## src/rtl/serial_four_bit_fs_pkg.sv

```systemverilog
// Shared definitions for the bit-serial full subtractor:
// FSM state encoding and bit-counter sizing.
package serial_four_bit_fs_pkg;

  // Controller states. The codes are fixed so that they stay readable on a logic analyser.
  typedef enum logic [1:0] {
    ST_IDLE = 2'd0,
    ST_RUN  = 2'd1,
    ST_DONE = 2'd2
  } fs_state_t;

  // The bit counter must hold the values 0..width (width+1 serial steps).
  function automatic int fs_cnt_width(input int width);
    return (width < 1) ? 1 : $clog2(width + 1);
  endfunction

endpackage

```

## src/rtl/one_bit_fs.sv

```systemverilog
// One-bit full subtractor: computes a - b - bin.
// This is the subtracting counterpart of one_bit_fa.
module one_bit_fs (
  input  logic a,
  input  logic b,
  input  logic bin,
  output logic d,
  output logic bout
);

  // Difference bit, and the borrow taken from the next more significant bit.
  always_comb begin
    d    = a ^ b ^ bin;
    bout = (~a & b) | (~(a ^ b) & bin);
  end

endmodule

```

## src/rtl/serial_four_bit_fs.sv

```systemverilog
// Bit-serial inverse of the ripple adder. It recovers A = sum - B, LSB first,
// one bit per clock, using a single full subtractor and a borrow flop.
// The start/busy/done handshake follows the upstream adder lab datapath.
module serial_four_bit_fs
  import serial_four_bit_fs_pkg::*;
#(
  parameter int WIDTH = 4,
  parameter int OUT_W = 8
) (
  input  logic             clk,
  input  logic             rst_n,
  input  logic             start,
  input  logic [OUT_W-1:0] sum_in,
  input  logic [WIDTH-1:0] b_in,
  output logic             busy,
  output logic             done,
  output logic [WIDTH-1:0] a_out,
  output logic             underflow,
  output logic             fmt_err
);

  localparam int              CNT_W    = fs_cnt_width(WIDTH);
  localparam logic [CNT_W-1:0] CNT_LAST = CNT_W'(WIDTH);

  fs_state_t        state_reg;
  logic [WIDTH:0]   s_reg;
  logic [WIDTH:0]   b_reg;
  logic [WIDTH:0]   diff_reg;
  logic             borrow_reg;
  logic [CNT_W-1:0] cnt_reg;
  logic [WIDTH-1:0] a_out_reg;
  logic             busy_reg;
  logic             done_reg;
  logic             underflow_reg;
  logic             fmt_err_reg;

  logic             d_bit;
  logic             borrow_next;
  logic [WIDTH:0]   diff_next;

  // The single subtractor cell works on the current LSBs of the operand shifters.
  one_bit_fs u_bit (
    .a    (s_reg[0]),
    .b    (b_reg[0]),
    .bin  (borrow_reg),
    .d    (d_bit),
    .bout (borrow_next)
  );

  // New difference bits enter at the MSB. After WIDTH+1 steps, the first bit
  // produced (the LSB) has reached bit 0.
  assign diff_next = {d_bit, diff_reg[WIDTH:1]};

  // Controller, datapath shifters and registered outputs.
  always_ff @(posedge clk or negedge rst_n) begin
    if (!rst_n) begin
      state_reg     <= ST_IDLE;
      s_reg         <= '0;
      b_reg         <= '0;
      diff_reg      <= '0;
      borrow_reg    <= 1'b0;
      cnt_reg       <= '0;
      a_out_reg     <= '0;
      busy_reg      <= 1'b0;
      done_reg      <= 1'b0;
      underflow_reg <= 1'b0;
      fmt_err_reg   <= 1'b0;
    end else begin
      case (state_reg)
        ST_IDLE: begin
          if (start) begin
            // Only the sum bits the adder can legally produce are subtracted.
            // Any upper bits only raise the format flag.
            s_reg         <= sum_in[WIDTH:0];
            b_reg         <= {1'b0, b_in};
            borrow_reg    <= 1'b0;
            cnt_reg       <= '0;
            fmt_err_reg   <= |sum_in[OUT_W-1:WIDTH+1];
            underflow_reg <= 1'b0;
            busy_reg      <= 1'b1;
            state_reg     <= ST_RUN;
          end
        end

        ST_RUN: begin
          s_reg      <= {1'b0, s_reg[WIDTH:1]};
          b_reg      <= {1'b0, b_reg[WIDTH:1]};
          borrow_reg <= borrow_next;
          diff_reg   <= diff_next;
          cnt_reg    <= cnt_reg + 1'b1;
          if (cnt_reg == CNT_LAST) begin
            // A final borrow means the result is negative. A set top bit means
            // the result does not fit in WIDTH bits.
            a_out_reg     <= diff_next[WIDTH-1:0];
            underflow_reg <= borrow_next | diff_next[WIDTH];
            busy_reg      <= 1'b0;
            done_reg      <= 1'b1;
            state_reg     <= ST_DONE;
          end
        end

        ST_DONE: begin
          done_reg  <= 1'b0;
          state_reg <= ST_IDLE;
        end

        default: begin
          busy_reg  <= 1'b0;
          done_reg  <= 1'b0;
          state_reg <= ST_IDLE;
        end
      endcase
    end
  end

  assign busy      = busy_reg;
  assign done      = done_reg;
  assign a_out     = a_out_reg;
  assign underflow = underflow_reg;
  assign fmt_err   = fmt_err_reg;

endmodule

```

## config.mk

```make
export PLATFORM = asap7
export DESIGN_NAME = serial_four_bit_fs
export DESIGN_NICKNAME = d
export VERILOG_FILES = /design/src/rtl/serial_four_bit_fs_pkg.sv /design/src/rtl/one_bit_fs.sv /design/src/rtl/serial_four_bit_fs.sv
export SDC_FILE = /design/constraint.sdc
export NUM_CORES = 1
export LEC_CHECK = 0
export BUFFER_PORTS_ARGS = -buffer_cell BUFx2_ASAP7_75t_R
export CORE_ASPECT_RATIO = 1.5
export CORE_MARGIN = 0.75
export CORE_UTILIZATION = 55
export CORNER = BC
export DETAILED_ROUTE_END_ITERATION = 10
export PLACE_DENSITY = 0.85
export SETUP_SLACK_MARGIN = 40.0
export SKIP_CTS_REPAIR_TIMING = 1
export SLEW_MARGIN = 20
export SYNTH_ARGS = -nofsm -noshare
export SYNTH_HDL_FRONTEND = slang
export SYNTH_SLANG_ARGS = --single-unit
```

## constraint.sdc

```tcl
# times in ps, capacitances in fF
create_clock -name clk -period 186 [get_ports clk]
set_clock_uncertainty 15 [all_clocks]
set_input_delay 46.5 -clock clk [delete_from_list [all_inputs] [get_ports clk]]
set_output_delay 46.5 -clock clk [all_outputs]
set_load 1 [all_outputs]
```

==> results of run 1 <==
per-layer routing:
layer,track usage,share of wire
M5,0.0270,0.032
M3,0.174,0.58
M4,0.0151,0.074
M7,0,0
M2,0.150,0.31
M6,0,0
cell families (layout without fill, tap and decap cells):
family / count (synthesis) / count (layout) / share of synthesized area
AND/OR/NAND/NOR: 26 / 26 / 0.126
adder cells (fa/ha/maj): 1 / 1 / 0.0108
AO/OA/AOI/OAI: 39 / 39 / 0.226
flip-flops: 27 / 27 / 0.542
other: 1 / 27 / 0.00231
buffers and inverters: 31 / 73 / 0.0934
worst max-delay path, delay by kind of cell (launching register included):
kind                   cells  cell delay [ps]
AOI/OAI and AO/OA          1               17
buffers and inverters      3               47
DFF                        1               60
and+or+nand+nor            3               32
metrics by stage:
step / area [µm²] / setup WS (ps) / util / total power [W] / std cells
after floorplan: 20.1 / 13.8 / - / 0.000902 / 151
after global placement: 23.4 / 11.7 / 0.702 / 0.000989 / 228
after detailed placement: 23.4 / 9.26 / 0.702 / 0.00100 / 228
after CTS: 23.9 / 3.69 / 0.715 / 0.00112 / 232
after global routing: 25.5 / 1.51 / 0.764 / 0.00126 / 245
final: 25.5 / 3.81 / 0.764 / 0.00121 / 245
final cells by class:
type | instances | area, µm²
clock buffer | 4 | 0.452
timing repair buffer | 43 | 3.76
multi-input combinational | 66 | 6.97
sequential | 27 | 10.2
inverter | 26 | 1.36
tap | 52 | 1.52
fill | 148 | 7.89
tie | 27 | 1.18
worst paths after layout:
check                              from        to  slack, ps  cells past startpoint
setup / recovery           state_reg[1]  a_out[2]          4                      7
setup reg to reg           state_reg[1]  a_out[2]          4                      7
max in group asynchronous         rst_n  s_reg[1]        135                      1
hold reg to reg                b_reg[0]  b_reg[0]         25                      1
min in group asynchronous         rst_n      busy          3                      1
hold / removal                sum_in[4]  s_reg[4]          3                      2
cells in the final DEF (no fill, tap or decap), types with 2 or more instances in the layout:
| master | netlist | layout |
|---|---|---|
| NOR2x1 | 3 | 3 |
| BUFx6f | 2 | 3 |
| OA211x2 | 8 | 8 |
| AND3x1 | 5 | 4 |
| AO21x1 | 7 | 7 |
| INVx2 | 1 | 5 |
| AO22x1 | 3 | 3 |
| INVx1 | 24 | 19 |
| BUFx3 | 0 | 25 |
| AO32x1 | 2 | 2 |
| AOI21x1 | 10 | 10 |
| DFFASRHQNx1 | 27 | 27 |
| OR3x1 | 8 | 8 |
| OA21x2 | 7 | 7 |
| BUFx2 | 3 | 17 |
| NAND2x1 | 4 | 4 |
| TIEHIx1 | 1 | 27 |
power by group through the flow:
stage	clock (W)	sequential, W	combinational (W)
after floorplan	0	0.000442	0.000461
after CTS	0.000123	0.000450	0.000545
after detailed placement	0	0.000457	0.000542
final	0.000123	0.000444	0.000647
after global routing	0.000130	0.000450	0.000676
after global placement	0	0.000454	0.000535
==> results.cfg, run 1 <==
[outcome]
status = completed

[setup_path]
path_max_fanout = 5
crit_path_max_incr_delay_ps = 60
arrival_ps = 195
path_cells = BUFx3 > NAND2x2 > OR2x2 > INVx2 > BUFx6f > NAND2x1 > OA21x2
worstSetupPathType = flop to flop
worstPathRequired_ps = 199
crit_path_end_kind = flop
critPathLaunchType = flop
worst_path_max_delay_cell = DFFASRHQNx1

[grt]
gr-total-overflow = 0
grt_pass1_wl_um = 546
grt_start_max_net_pins = 28
grt.total_usage = 0.0761
grt_pass1_vias = 1264

[synth]
synth_ff_type = DFFASRHQNx1
synth_cells = 125
syn_avg_cell_area_um2 = 0.151
synthTopCellsByArea = DFFASRHQNx1, AOI21x1, INVx1
synth.top_cells.by_count = DFFASRHQNx1, INVx1, AOI21x1, OA211x2, OR3x1
synthArstFlopShare = 1.00
yosys_warnings = 1
ys_seq_elements = 27
ys_seq_area_frac = 0.542
synth_area_um2 = 18.9
synth_top_area_frac = 0.542
synth_area_leader_cell = DFFASRHQNx1
yosysMostFrequentCell = DFFASRHQNx1
synth_cell_types = 26

[layout]
drive_above_1_share = 0.389
insertedDiodeCount = 0
syn_to_final_growth_pct = 34.8
largest_reg_flops = 5
fin_nets = 210

[power_and_ir_drop]
leakage_nw = 12.3
power.internal_w = 0.000779
comb_power_share = 0.533
powerDensity_nw_per_um2 = 47700
switching_power_w = 0.000436
p_clk_frac = 0.101
peakVddDrop_v = 0.0163
p_seq_frac = 0.366
switching_share = 0.359

[drt]
dr.pass1.iters = 2
wl_per_cell_um = 1.42
drt-total-wl_um = 349
vias_per_cell = 5.58
wl_m4_um = 26
num_vias = 1366
wl_m2_um = 109
drt_iter0_markers = 20
ant_nets = 0
wl_m3_um = 202
route.detailed.drc = 0

[timing]
setup_viol = 0
layout_worst_path_cycle_share = 0.980
rsz0062_at_grt = yes
slew_headroom = 0.732
clock.fmax_mhz = 5490
hold_viol_final = 0
tns_ps = 0
holdWs_ps = 2.67
worst_slew_pin_slew_ps = 85.6
period_minus_slack_ps = 182
slew_viol_final = 0

[floorplanning]
die-area_um2 = 54.5
dieHeight_um = 8.68
core_um2 = 33.4
die_w_um = 6.29
row_count = 26
initial_core_util = 0.566
num_io_pins = 23

[hold_path]
worst_hold_path_type = input port to flop

[placed_design]
gp_congestion = 0.485
io_buffers = 22
dp_hpwl_um = 257

[clocking]
htree_levels = 1
clk_latency_ps = 37
cts_tree = done
cts-root-buf = BUFx2
path_clk_slew_ps = 33
clockBufferDepth = 2
clock_sinks = 27
cts_made_buffers = 3

[job]
maxCapViolations = 0
Power figures use the tool's default switching activity.
==> run 2, diff against run 1 <==
Settings changed: SYNTH_HIERARCHICAL from default to 1, SYNTH_MINIMUM_KEEP_SIZE from default to 0.
==> run 2 against run 1 <==
Net effect: the run now ends with negative hold slack unresolved; sequential power decreased by 6.5%; wire length decreased by 1.7%; hold slack got worse by 4.5 ps; via count is 0.29% higher; first-iteration DRC count up 20%; critical path type unchanged.
==> results.cfg, run 2 <==
[clocking]
htree_levels = 1
path_clk_slew_ps = 38
clockBufferDepth = 2
clk_latency_ps = 40
clock_sinks = 27
cts-root-buf = BUFx2
cts_tree = done
cts_made_buffers = 3

[timing]
slew_viol_final = 0
period_minus_slack_ps = 180
rsz0062_at_grt = yes
worst_slew_pin_slew_ps = 85.3
layout_worst_path_cycle_share = 0.966
finalWorstSetupSlack_ps = 6.41
hold_viol_final = 6
setup_viol = 0
holdWs_ps = -1.87
slew_headroom = 0.734
clock.fmax_mhz = 5570

[grt]
gr-total-overflow = 0
grt.total_usage = 0.0752
grt_start_max_net_pins = 28
grt_pass1_vias = 1266
grt_pass1_wl_um = 535

[outcome]
violations = negative hold slack
status = finished with violations

[placed_design]
dp_slack_ps = -0.115
dp_hpwl_um = 246
io_buffers = 22
post_dp_cell_area_um2 = 23.5
gp_congestion = 0.513

[floorplanning]
dieHeight_um = 8.78
core_um2 = 33.7
initial_core_util = 0.576
num_io_pins = 23
die-area_um2 = 55.8
row_count = 26
die_w_um = 6.35

[drt]
ant_nets = 0
vias_per_cell = 5.46
wl_per_cell_um = 1.37
drt-total-wl_um = 343
num_vias = 1370
drt_iter0_markers = 24
route.detailed.drc = 0
dr.pass1.iters = 3

[synth]
synth.top_cells.by_count = DFFASRHQNx1, INVx1, AND3x1, AO21x1, OA21x2
synth_area_leader_cell = DFFASRHQNx1
yosys_warnings = 33
syn_avg_cell_area_um2 = 0.145
synthArstFlopShare = 1.00
yosysMostFrequentCell = DFFASRHQNx1
synth_ff_type = DFFASRHQNx1
ys_seq_elements = 27
synth_cell_types = 26
synth_top_area_frac = 0.527
synth_cells = 134
synth_area_um2 = 19.4
synthTopCellsByArea = DFFASRHQNx1, OA21x2, AND3x1
ys_seq_area_frac = 0.527

[power_and_ir_drop]
powerDensity_nw_per_um2 = 45000
p_clk_frac = 0.083
power.internal_w = 0.000727
peakVddDrop_v = 0.0182
switching_power_w = 0.000424
leakage_nw = 12.5
switching_share = 0.368
p_seq_frac = 0.361
comb_power_share = 0.557

[layout]
final_util = 0.758
syn_to_final_growth_pct = 31.6
drive_above_1_share = 0.372
largest_reg_flops = 5
nFillCells = 165
fin_nets = 216
layout_common_cells = DFFASRHQNx1, TIEHIx1, BUFx3
fin_area_um2 = 25.6
insertedDiodeCount = 0

[setup_path]
reg2reg_depth = 6
worstPathRequired_ps = 197
reg2reg_to = a_out[1]
worstSetupPathType = flop to flop
critPathLaunchType = flop
r2r_setup_slack_ps = 6
path_max_fanout = 5
arrival_ps = 190
rr_startpoint = state_reg[1]
crit_path_end_kind = flop

[hold_path]
worst_hold_path_type = input port to async pin

[job]
maxCapViolations = 0
run 2: cell types whose count changed after synthesis, moves of 2 or more:
cell     change
OA21x2       +6
INVx3        +2
OA211x2      -7
OR3x1        -7
NOR2x1       +7
AO21x1       +7
INVx1        -2
AND3x1       +9
AOI21x1      -6
run 2: final cells by class:
class	count	area, µm²	share of cell area
clock buffers	3	0.219	0.00855
clock inverters	1	0.0875	0.00342
inverters	26	1.36	0.0530
multi-input cells	72	7.16	0.280
flip-flops and latches	27	10.2	0.400
well taps	52	1.52	0.0593
tie cells	27	1.18	0.0462
repair buffers	43	3.82	0.149
run 2: stage by stage:
step                      std cells  total power (W)  TNS, ps
after global routing            251          0.00119        0
final                           251          0.00115        0
after floorplan                 160         0.000856        0
after CTS                       236          0.00102    -12.7
after detailed placement        232         0.000929   -0.115
after global placement          232         0.000920        0
run 2: worst max path at each step:
stage	startpoint	to	slack (ps)	cells past startpoint
after floorplan	cnt_reg[0]	a_out[0]	17	6
after global placement	state_reg[0]	a_out[3]	4	7
after detailed placement	state_reg[0]	a_out[1]	-0.1	7
after CTS	state_reg[0]	a_out[1]	-7	7
after global routing	state_reg[0]	a_out[1]	4	8
final	state_reg[1]	a_out[1]	6	6
run 2: cell families (layout without fill, tap and decap cells):
kind of cell | after synthesis | count (layout) | share of synthesized area
buffers and inverters | 34 | 73 | 0.110
adders and majority gates | 1 | 1 | 0.0105
other | 1 | 27 | 0.00225
AOI/OAI and AO/OA | 38 | 38 | 0.199
and+or+nand+nor | 33 | 33 | 0.152
DFF | 27 | 27 | 0.527
run 2: power groups by stage:
stage	Sequential (W)	Clock, W	Combinational [W]
2_1_floorplan	0.000412	0	0.000444
3_3_place_gp	0.000425	0	0.000496
3_5_place_dp	0.000426	0	0.000503
4_1_cts	0.000419	0.0000958	0.000505
5_1_grt	0.000421	0.000102	0.000670
6_report	0.000415	0.0000950	0.000640
run 2: critical path, stage by stage, from the launching register on:
cell,delay [ps]
DFFASRHQNx1,62
NAND2x2,19
OR2x2,20
INVx2,8
BUFx6f,16
NAND2x2,7
OA21x2,17
run 2: per-layer routing:
metal | global-route usage | wire length (µm)
M2 | 0.150 | 119
M3 | 0.168 | 190
M4 | 0.0120 | 21
M5 | 0.0332 | 11
M6 | 0 | 0
M7 | 0 | 0
